`src/rtl/dffram_pkg.sv`:
```
`default_nettype none
// ============================================================================
// Module      : dffram_pkg
// Description : Shared types and helpers for the streaming flip-flop RAM.
// Revision    : 1.0 - initial release
// ============================================================================
package dffram_pkg;

  // Controller states: normal access or initialisation sweep
  typedef enum logic [0:0] {
    ST_IDLE  = 1'b0,
    ST_CLEAR = 1'b1
  } state_e;

  // Pointer increment that wraps at DEPTH-1 rather than at 2^ADDR_W-1
  function automatic int unsigned next_ptr(input int unsigned ptr, input int unsigned depth);
    return (ptr == depth - 32'd1) ? 32'd0 : ptr + 32'd1;
  endfunction

endpackage
`default_nettype wire

```
`src/rtl/dffram_array.sv`:
```
`default_nettype none
// ============================================================================
// Module      : dffram_array
// Description : Flip-flop storage array with one synchronous write port and
//               a combinational read mux. Addresses at or beyond DEPTH drop
//               writes and read back as zero. Storage is not reset.
// Revision    : 1.0 - initial release
// ============================================================================
module dffram_array #(
  parameter int unsigned DATA_W = 8,
  parameter int unsigned DEPTH  = 128,
  parameter int unsigned ADDR_W = $clog2(DEPTH)
) (
  input  logic              clk_i,
  input  logic              we_i,
  input  logic [ADDR_W-1:0] addr_i,
  input  logic [DATA_W-1:0] wdata_i,
  output logic [DATA_W-1:0] rdata_o
);

  localparam logic [ADDR_W:0] c_depth_ext = (ADDR_W + 1)'(DEPTH);

  logic [DATA_W-1:0] mem_q [DEPTH];
  logic              in_range;

  assign in_range = ({1'b0, addr_i} < c_depth_ext);

  // Storage write; out-of-range addresses never touch the array
  always_ff @(posedge clk_i) begin
    if (we_i && in_range) begin
      mem_q[addr_i] <= wdata_i;
    end
  end

  assign rdata_o = in_range ? mem_q[addr_i] : '0;

endmodule
`default_nettype wire

```
`src/rtl/dffram_stream.sv`:
```
`default_nettype none
// ============================================================================
// Module      : dffram_stream
// Description : Parametrised single-port flip-flop RAM with registered read,
//               valid strobe, direct/streaming addressing with a wrapping
//               auto-increment pointer, and a clear-sweep controller.
// Revision    : 1.0 - initial release
// ============================================================================
module dffram_stream
  import dffram_pkg::*;
#(
  parameter int unsigned       DATA_W         = 8,
  parameter int unsigned       DEPTH          = 128,
  parameter int unsigned       ADDR_W         = $clog2(DEPTH),
  parameter bit                CLEAR_ON_RESET = 1'b1,
  parameter logic [DATA_W-1:0] CLEAR_VAL      = '0
) (
  input  logic              clk_i,
  input  logic              rst_ni,
  input  logic              ena_i,
  input  logic [ADDR_W-1:0] addr_i,
  input  logic              we_i,
  input  logic              re_i,
  input  logic              mode_i,
  input  logic              load_ptr_i,
  input  logic              clear_req_i,
  input  logic [DATA_W-1:0] wdata_i,
  output logic [DATA_W-1:0] rdata_o,
  output logic              rvalid_o,
  output logic [DATA_W-1:0] data_oe_o,
  output logic              busy_o
);

  localparam logic [ADDR_W:0]   c_depth_ext = (ADDR_W + 1)'(DEPTH);
  localparam logic [ADDR_W-1:0] c_last      = ADDR_W'(DEPTH - 1);
  localparam state_e            c_rst_state = CLEAR_ON_RESET ? ST_CLEAR : ST_IDLE;

  state_e            state_q, state_d;
  logic [ADDR_W-1:0] sweep_q, sweep_d;
  logic [ADDR_W-1:0] ptr_q, ptr_d;
  logic [DATA_W-1:0] rdata_q, rdata_d;
  logic              rvalid_q, rvalid_d;

  logic              w_busy;
  logic              w_addr_ok;
  logic [ADDR_W-1:0] w_eff;
  logic              w_op;
  logic              w_wr;
  logic              w_rd;

  logic              arr_we;
  logic [ADDR_W-1:0] arr_addr;
  logic [DATA_W-1:0] arr_wdata;
  logic [DATA_W-1:0] arr_rdata;

  assign w_busy    = (state_q == ST_CLEAR);
  assign w_addr_ok = ({1'b0, addr_i} < c_depth_ext);
  // A pointer load redirects the access to addr even in stream mode
  assign w_eff     = (load_ptr_i || !mode_i) ? addr_i : ptr_q;
  assign w_op      = ena_i & ~w_busy & (we_i | re_i);
  assign w_wr      = w_op & we_i;
  assign w_rd      = w_op & ~we_i;

  dffram_array #(
    .DATA_W (DATA_W),
    .DEPTH  (DEPTH),
    .ADDR_W (ADDR_W)
  ) u_array (
    .clk_i   (clk_i),
    .we_i    (arr_we),
    .addr_i  (arr_addr),
    .wdata_i (arr_wdata),
    .rdata_o (arr_rdata)
  );

  // Next-state logic: sweep sequencing, access decode and pointer update
  always_comb begin
    state_d   = state_q;
    sweep_d   = sweep_q;
    ptr_d     = ptr_q;
    rdata_d   = rdata_q;
    rvalid_d  = 1'b0;
    arr_we    = 1'b0;
    arr_addr  = w_eff;
    arr_wdata = wdata_i;

    case (state_q)
      ST_CLEAR: begin
        // Sweep owns the array port; user ops are ignored entirely
        arr_addr  = sweep_q;
        arr_wdata = CLEAR_VAL;
        if (ena_i) begin
          arr_we = 1'b1;
          if (sweep_q == c_last) begin
            state_d = ST_IDLE;
            sweep_d = '0;
          end else begin
            sweep_d = sweep_q + 1'b1;
          end
        end
      end

      ST_IDLE: begin
        if (ena_i && clear_req_i) begin
          state_d = ST_CLEAR;
        end
        arr_we = w_wr;
        if (w_rd) begin
          rdata_d  = arr_rdata;
          rvalid_d = 1'b1;
        end
        if (ena_i) begin
          if (load_ptr_i) begin
            if (!w_addr_ok) begin
              ptr_d = '0;
            end else if (w_op) begin
              ptr_d = ADDR_W'(next_ptr(32'(addr_i), DEPTH));
            end else begin
              ptr_d = addr_i;
            end
          end else if (mode_i && w_op) begin
            ptr_d = ADDR_W'(next_ptr(32'(ptr_q), DEPTH));
          end
        end
      end

      default: begin
        state_d = ST_IDLE;
      end
    endcase
  end

  // State and output registers; reset restarts any sweep from word 0
  always_ff @(posedge clk_i or negedge rst_ni) begin
    if (!rst_ni) begin
      state_q  <= c_rst_state;
      sweep_q  <= '0;
      ptr_q    <= '0;
      rdata_q  <= '0;
      rvalid_q <= 1'b0;
    end else begin
      state_q  <= state_d;
      sweep_q  <= sweep_d;
      ptr_q    <= ptr_d;
      rdata_q  <= rdata_d;
      rvalid_q <= rvalid_d;
    end
  end

  assign rdata_o   = rdata_q;
  assign rvalid_o  = rvalid_q;
  assign data_oe_o = {DATA_W{rvalid_q}};
  assign busy_o    = w_busy;

endmodule
`default_nettype wire
```
`config.mk`:
```
export PLATFORM = asap7
export DESIGN_NAME = dffram_stream
export DESIGN_NICKNAME = d
export VERILOG_FILES = /design/src/rtl/dffram_pkg.sv /design/src/rtl/dffram_array.sv /design/src/rtl/dffram_stream.sv
export SDC_FILE = /design/constraint.sdc
export NUM_CORES = 1
export LEC_CHECK = 0
export CORE_MARGIN = 1.2
export CORE_UTILIZATION = 50
export CORNER = BC
export CTS_CLUSTER_DIAMETER = 20
export DETAILED_ROUTE_END_ITERATION = 16
export DONT_BUFFER_PORTS = 1
export PLACE_DENSITY = 0.7
export SYNTH_ARGS = -nofsm -noshare
export SYNTH_HDL_FRONTEND = slang
export SYNTH_SLANG_ARGS = --single-unit
```
`constraint.sdc`:
```
# times in ps, capacitances in fF
create_clock -name clk_i -period 565 [get_ports clk_i]
set_input_delay 113 -clock clk_i [delete_from_list [all_inputs] [get_ports clk_i]]
set_output_delay 113 -clock clk_i [all_outputs]
set_load 0.5 [all_outputs]
```
; Yosys cells after proc, flatten, opt, wreduce, memory -nomap -nowiden
; Memories as Yosys holds them, arrays and structs flattened. A register that Yosys moved wholly into a read port is not among the register bits.
; Index checks and enable logic that the tools add are counted.
[word_totals]
regBits = 16
ramBits = 1024
inputBits = 23
output_inout_bits = 18
wordCells = 46
n_memories = 1
[mem_list]
columns = name, depth, width, rd, rd_clocked_by_memory_dff, wr, line_no
row1 = u_array.mem_q, 128, 8, 1, 1, 1, dffram_array.sv:23  ; logic [DATA_W-1:0] mem_q [DEPTH];
[classes]
addsub = 3
n_eq_ne = 3
n_mux = 19
bitwise = 7
n_reduce_logical = 9
[ops]
columns = operator, n
row1 = 7-bit 2-to-1 mux, 8
row2 = "7-bit by 1-bit adder with 7-bit output, second input constant", 3
row3 = "7-bit == test, second input constant", 3
row4 = 1-bit 2-to-1 mux, 8
row5 = 8-bit 2-to-1 mux, 1
row6 = 1-bit bitwise AND, 4
row7 = 1-bit one-hot mux with 2 select lines, 2
row8 = 2-bit AND reduction, 2
row9 = 3-bit AND reduction, 1
row10 = 1-bit logical AND, 2
row11 = 1-bit logical NOT, 2
row12 = 1-bit NOT, 2
row13 = 2-bit nonzero test, 1
row14 = 1-bit logical OR, 1
row15 = 1-bit bitwise OR, 1

; Logic depth before layout (Yosys ltp)
; Gate-level depths: netlist (run 1).
[logic_depth]
depth_word = 7
ltp_mapped = 14
ltp_nobuf = 8

; By module
; Synthesis (run 1) repeated with hierarchy kept, for this count alone.
[unflattened]
cells_unflattened = 5323
hier_area_um2 = 708.734
[by_module_without_submodules]
columns = mod, instances, cells_per_inst, area_each_um2, seq_area_each_um2
row1 = dffram_array, 1, 5141, 685.143, 298.598
row2 = dffram_stream, 1, 182, 23.590, 9.098

; Least setup slack after synthesis (run 1)
; OpenSTA, ideal clock, no wires.
[synth_timing]
path_kind = input-to-reg
from = in mode_i
to = reg rdata_q[2] (netlist: rdata_o[2]) (read register of u_array.mem_q)
setup_ps = 14.7
t_arrival_ps = 346.2
required_ps = 550.3
setup_slack_ps = 204.1
stages = 14
n_path_buf = 6
path_cell_list = BUFx6f -> INVx4 -> OA211x2 -> BUFx3 -> OR3x1 -> BUFx6f -> BUFx6f -> BUFx6f -> BUFx4f -> NAND2x1 -> AO221x1 -> AO31x2 -> AO221x1 -> OA31x2
[synth_between]
elab_chain_len = 4
[synth_lines]
columns = item, line_no
row1 = "start, declared", dffram_stream.sv:24  ; input logic mode_i,
row2 = 1-bit logical NOT, dffram_stream.sv:59  ; assign w_eff = (load_ptr_i || !mode_i) ? addr_i : ptr_q;
row3 = 1-bit logical OR, dffram_stream.sv:59
row4 = 7-bit 2-to-1 mux, dffram_stream.sv:59
row5 = 7-bit 2-to-1 mux, dffram_stream.sv:87  ; case (state_q)
row6 = "end, declared", dffram_stream.sv:41  ; logic [DATA_W-1:0] rdata_q, rdata_d;
; No other way between the ends.
; A chain may end at the register's enable or synchronous reset.

; Worst setup path in the final report (run 1)
[layout_timing]
from = reg state_q (netlist: busy_o)
to = reg rdata_q[3] (netlist: rdata_o[3]) (read register of u_array.mem_q)
[layout_between]
elab_chain_len = 5
elab_cells_between_ends = 6
cone_classes = mux: 1 / bitwise: 4 / reduce/logical: 1
[layout_lines]
columns = item, line_no
row1 = "start, declared", dffram_stream.sv:38  ; state_e state_q, state_d;
row2 = "start signal, assigned", dffram_stream.sv:136  ; state_q <= c_rst_state;
row3 = "start signal, assigned", dffram_stream.sv:142  ; state_q <= state_d;
row4 = 1-bit NOT (no source line), n/a
row5 = 1-bit bitwise AND (2 in series), dffram_stream.sv:60  ; assign w_op = ena_i & ~w_busy & (we_i | re_i);
row6 = 1-bit bitwise AND, dffram_stream.sv:62  ; assign w_rd = w_op & ~we_i;
row7 = 2-bit AND reduction (no source line), n/a
; Several ways; a longest one is shown, not always the timed one.

==> impl_metrics.ini, run 1 <==
[yosys]
seq_area_frac_synth_pct = 43.2
synth_area_um2 = 713
ys_seq_elements = 1048
yosysUniqueCellTypes = 50
synthFlopType = DFFHQNx1
synthArstFlopShare_pct = 2.29
yosys.area.top_type = DFFHQNx1
netlist.area_leader.share_pct = 41.9
yosysWarnings = 1
synthesis.instances = 5376
synth_area_leaders = DFFHQNx1, AO21x1, NOR2x1, NAND2x1, AO33x2
avgSynthCellArea_um2 = 0.133

[floorplan]
die-area_um2 = 1610
core_um2 = 1410
die_w_um = 40.2
die_h_um = 40.2
pin_count = 41
start_util_pct = 50.4
rows = 139

[critical_path]
reg2regPathDepth = 9
crit_chain = BUFx3, AND4x1, OR3x4, BUFx6f, NAND2x1, AO33x2, OA33x2, AO33x2, OA31x2
crit_path_frequent_cell = AO33x2
cp_slowest_stage_delay_ps = 76
critPathRequiredTime_ps = 631
slowest_stage = OR3x4
endpoint_kind = flop
crit_fanout = 72
criticalPathCategory = flop to flop
cp_data_arrival_time_ps = 535
startpoint_type = flop
r2r_slack_ps = 97

[clock_network]
cts-root-buf = BUFx8
post-cts-setup-buffers = 0
numCtsBuffers = 52
cts.reportedPaths.clkPinSlew_ps = 16
clock_latency_ps = 86
cts_resized = 0
clock_sinks = 1048
htreeDepth = 2
cts_tree = built
clock_path_buffers = 3

[timing]
skew_ps = 11.5
fin_tns_setup_ps = 0
hold_viol = 0
rsz0062_at_grt = false
whs_ps = 12.1
relSlewSlack_pct = 11.5
worstMarginPinSlew_ps = 283
post-route-min-period_ps = 468
max_freq_ghz = 2.13
setup_viol = 0
finalCritPeriodShare_pct = 82.9
finalMaxSlewViolations = 0

[layout]
final_cell_mix = DFFHQNx1, AO21x1, NOR2x1
syn2layout_area_growth_pct = 0.0758
nNetsFinal = 5009
layoutNonFillerInstCount = 5378
nFillCells = 6798
final_common_cell = DFFHQNx1
drive_above_1_share_pct = 14.3
antennaDiodeCount = 0

[outcome]
run_status = finished, final reports clean

[placed_design]
numPortBuffers = 0
dp_cells = 5278
dp_hpwl_um = 9580
place.gp.congestion = 0.573

[routing]
drc = 0
antenna_left = 0
dr_total_vias = 46263
drt_first_pass_iters = 4
routed_wl_um = 15700
vias_per_cell = 8.60
routedWlPerCell_um = 2.92
drtIter0Drc = 1484

[power_and_ir_drop]
p_per_area_nw_per_um2 = 20000
p_total_mw = 14.3
peakVddDrop_mv = 6.97
p_leak_nw = 438

[global_routing]
grt_pass1_vias = 39946
grt_pass1_wl_um = 23300
overflow = 0
grt_use_total_pct = 11.2
grt_max_degree = 81

[job]
cap_violations = 0

[worst_hold_path]
hold_path.class = primary input to asynchronous set/reset pin
-- layer usage --
metal  wire [µm]  GRT usage [%]  vias to the layer above
M7             0              0                        -
M6             0              0                        0
M5           248           1.32                        2
M4          1690           2.29                      184
M3          7530           22.7                     2815
M2          6220           28.4                    25760
M1             -              -                    17502
-- state kept, by name, indices dropped and copies added, names as in the netlist --
register	flops
u_array.mem_q	1024
rdata_o	8
ptr_q	7
sweep_q	7
busy_o	1
rvalid_o	1
-- worst max-delay path: cells and delay by family, from the launching register on --
family / cells / cell delay (ps)
buffers and inverters: 2 / 68
flip-flops: 1 / 52
AND/OR/NAND/NOR: 3 / 149
AO/OA/AOI/OAI: 4 / 98
-- path summary, 6_finish.rpt --
check / startpoint / endpoint
min in group clk_i: clear_req_i / busy_o
worst max-delay path: busy_o / rdata_o[3]
worst max register to register: busy_o / rdata_o[3]
max in group asynchronous: rst_ni / busy_o
worst min-delay path: rst_ni / rdata_o[5]
worst min register to register: u_array.mem_q[64][7] / u_array.mem_q[64][7]
-- synthesized netlist by cell type, types with 2 or more instances --
master and instances:
DFFHQNx1 1024, AO21x1 1011, NOR2x1 999, NAND2x1 780, BUFx2 334, BUFx3 188
AO33x2 184, AND2x2 141, AND3x1 100, AO221x1 81, INVx1 70, OA211x2 37
OA21x2 36, OR4x1 35, OA33x2 33, AOI21x1 29, OAI21x1 29, OR3x1 27
OR2x2 26, AOI211x1 25, DFFASRHQNx1 24, AND2x4 22, AOI221x1 17, BUFx6f 16
AND4x1 15, AO31x2 10, AO32x1 10, AOI22x1 10, BUFx4f 9, AO222x2 8
OA31x2 8, XNOR2x2 8, AND4x2 4, NAND2x2 4, XOR2x2 4, AND3x2 2
AO22x1 2, NOR2x2 2
-- area by class of cell --
| class | count | area [µm²] | area share [%] |
|---|---|---|---|
| clock buffers | 88 | 23.6 | 3.32 |
| clock inverters | 10 | 1.33 | 0.186 |
| well taps | 348 | 10.1 | 1.42 |
| repair buffers | 81 | 8.28 | 1.16 |
| inverters | 73 | 3.28 | 0.460 |
| tie cells | 24 | 1.05 | 0.147 |
| multi-input cells | 3706 | 358 | 50.2 |
| flip-flops and latches | 1048 | 308 | 43.1 |
-- stage by stage --
step | worst slack (ps) | util (%) | area (µm²)
after floorplan | 204 | - | 714
after global placement | 92.7 | 48.7 | 688
after detailed placement | 89.3 | 48.7 | 688
after CTS | 136 | 50.4 | 713
after global routing | 98.1 | 50.4 | 713
final | 96.6 | 50.4 | 713
-- what timing repair did --
item,CTS,global route
hold endpoints to repair,13,0
setup endpoints to repair,0,0
hold buffers,2,0
-- kinds of logic after synthesis --
group                  Yosys count  share of synthesized area, %
AO/OA/AOI/OAI                 1531                          22.9
flip-flops                    1048                          43.2
other                            1                       0.00614
AND/OR/NAND/NOR               2163                          27.0
buffers and inverters          621                          6.69
XOR/XNOR                        12                         0.270
-- where the power goes --
group	switching, mW	leakage, nW	internal (mW)
clock	1.01	24.2	1.19
sequential	0.973	140	4.96
combinational	3.16	274	2.99
Note: power is estimated with default switching activity, not from simulation.
==> run 2, diff against run 1 <==
clock period = 446 ps   (was 565 ps; I/O delays follow)
==> impl_metrics.ini, run 2 (synthesis results as in run 1) <==
[power_and_ir_drop]
p_leak_nw = 443
p_per_area_nw_per_um2 = 25400
peakVddDrop_mv = 7.92

[timing]
setup_viol = 0
hold_viol = 0
relSlewSlack_pct = 22.0
post-route-min-period_ps = 420
fin_tns_setup_ps = 0
rsz0062_at_grt = false
skew_ps = 13.1
finalMaxSlewViolations = 0
max_freq_ghz = 2.38
finalCritPeriodShare_pct = 94.1
worstMarginPinSlew_ps = 250

[routing]
antenna_left = 0
dr_total_vias = 46065
drc = 0
drtIter0Drc = 1371
vias_per_cell = 8.50
drt_first_pass_iters = 6
routedWlPerCell_um = 2.84
routed_wl_um = 15400

[critical_path]
reg2regPathDepth = 10
crit_fanout = 30
r2r-end = rdata_o[5]
r2r_slack_ps = 26
cp_data_arrival_time_ps = 486
r2r_start = busy_o
critPathRequiredTime_ps = 512
criticalPathCategory = flop to flop
startpoint_type = flop
endpoint_kind = flop

[clock_network]
cts_tree = built
clock_latency_ps = 88
cts_resized = 0
clock_path_buffers = 3
cts.reportedPaths.clkPinSlew_ps = 20
cts-root-buf = BUFx8
numCtsBuffers = 53
clock_sinks = 1048
post-cts-setup-buffers = 0
cts_hold_buffers = 2
htreeDepth = 2

[layout]
antennaDiodeCount = 0
nNetsFinal = 5049
nFillCells = 6834
fin_util_pct = 50.8
syn2layout_area_growth_pct = 0.835
largest_reg_flops = 1024
layoutNonFillerInstCount = 5418
final_cell_mix = DFFHQNx1, AO21x1, NOR2x1
regMostFlops = u_array.mem_q
drive_above_1_share_pct = 14.9
final_common_cell = DFFHQNx1

[floorplan]
start_util_pct = 50.4
die-area_um2 = 1610
rows = 139
pin_count = 41
core_um2 = 1410
die_w_um = 40.2
die_h_um = 40.2

[global_routing]
grt_max_degree = 81
overflow = 0
grt_pass1_vias = 39727
grt_pass1_wl_um = 23000
grt_use_total_pct = 11.0

[placed_design]
place.gp.congestion = 0.578
dp_cells = 5317
dp_hpwl_um = 9570
numPortBuffers = 0

[job]
cap_violations = 0

[worst_hold_path]
worstHoldEndpoint = ptr_q[2]
hold_depth = 2
hold_path.class = primary input to flop
min_from = load_ptr_i

[outcome]
run_status = finished, final reports clean
run 2: layer usage:
metal | vias up | track usage (%) | wire length (µm)
M7 | - | 0 | 0
M6 | 0 | 0 | 0
M5 | 0 | 1.31 | 222
M4 | 178 | 1.92 | 1410
M3 | 2532 | 22.6 | 7480
M2 | 25773 | 27.9 | 6260
M1 | 17582 | - | -
run 2: worst max-delay path by stage:
| stage | cells past startpoint | to | from |
|---|---|---|---|
| after global routing | 10 | rdata_o[5] | busy_o |
| after CTS | 10 | rdata_o[5] | busy_o |
| after detailed placement | 10 | rdata_o[5] | load_ptr_i |
| final | 10 | rdata_o[5] | busy_o |
| after floorplan | 14 | rdata_o[2] | mode_i |
| after global placement | 10 | rdata_o[5] | load_ptr_i |
run 2: final cells by class:
| class | instances | area (µm²) | area share [%] |
|---|---|---|---|
| clock buffers | 82 | 22.9 | 3.19 |
| clock inverters | 17 | 2.87 | 0.400 |
| inverters | 73 | 3.28 | 0.456 |
| multi-input cells | 3706 | 358 | 49.8 |
| flip-flops and latches | 1048 | 308 | 42.8 |
| well taps | 348 | 10.1 | 1.41 |
| tie cells | 24 | 1.05 | 0.146 |
| repair buffers | 120 | 12.9 | 1.79 |
run 2: critical path, stage by stage, from the launching register on:
cell	delay, ps
DFFASRHQNx1	51
BUFx3	37
OA211x2	42
OR3x4	59
BUFx6f	31
BUFx6f	25
NAND2x1	13
AO33x2	27
OA33x2	22
AO33x2	28
OA31x2	22
run 2: power breakdown:
| part | switching, mW | total (mW) | internal, mW |
|---|---|---|---|
| clock | 1.32 | 2.82 | 1.50 |
| combinational | 4.08 | 7.93 | 3.86 |
| sequential | 1.22 | 7.50 | 6.28 |
run 2: per-stage QoR:
step	hold slack (ps)	setup slack (ps)	power, mW	area, µm²
2_1_floorplan	36.6	109	14.5	714
3_3_place_gp	37.6	49.5	15.5	693
3_5_place_dp	37.8	50.5	15.5	693
4_1_cts	2.64	41.7	18.2	719
5_1_grt	2.19	29.0	18.7	719
6_report	8.56	26.3	18.3	719
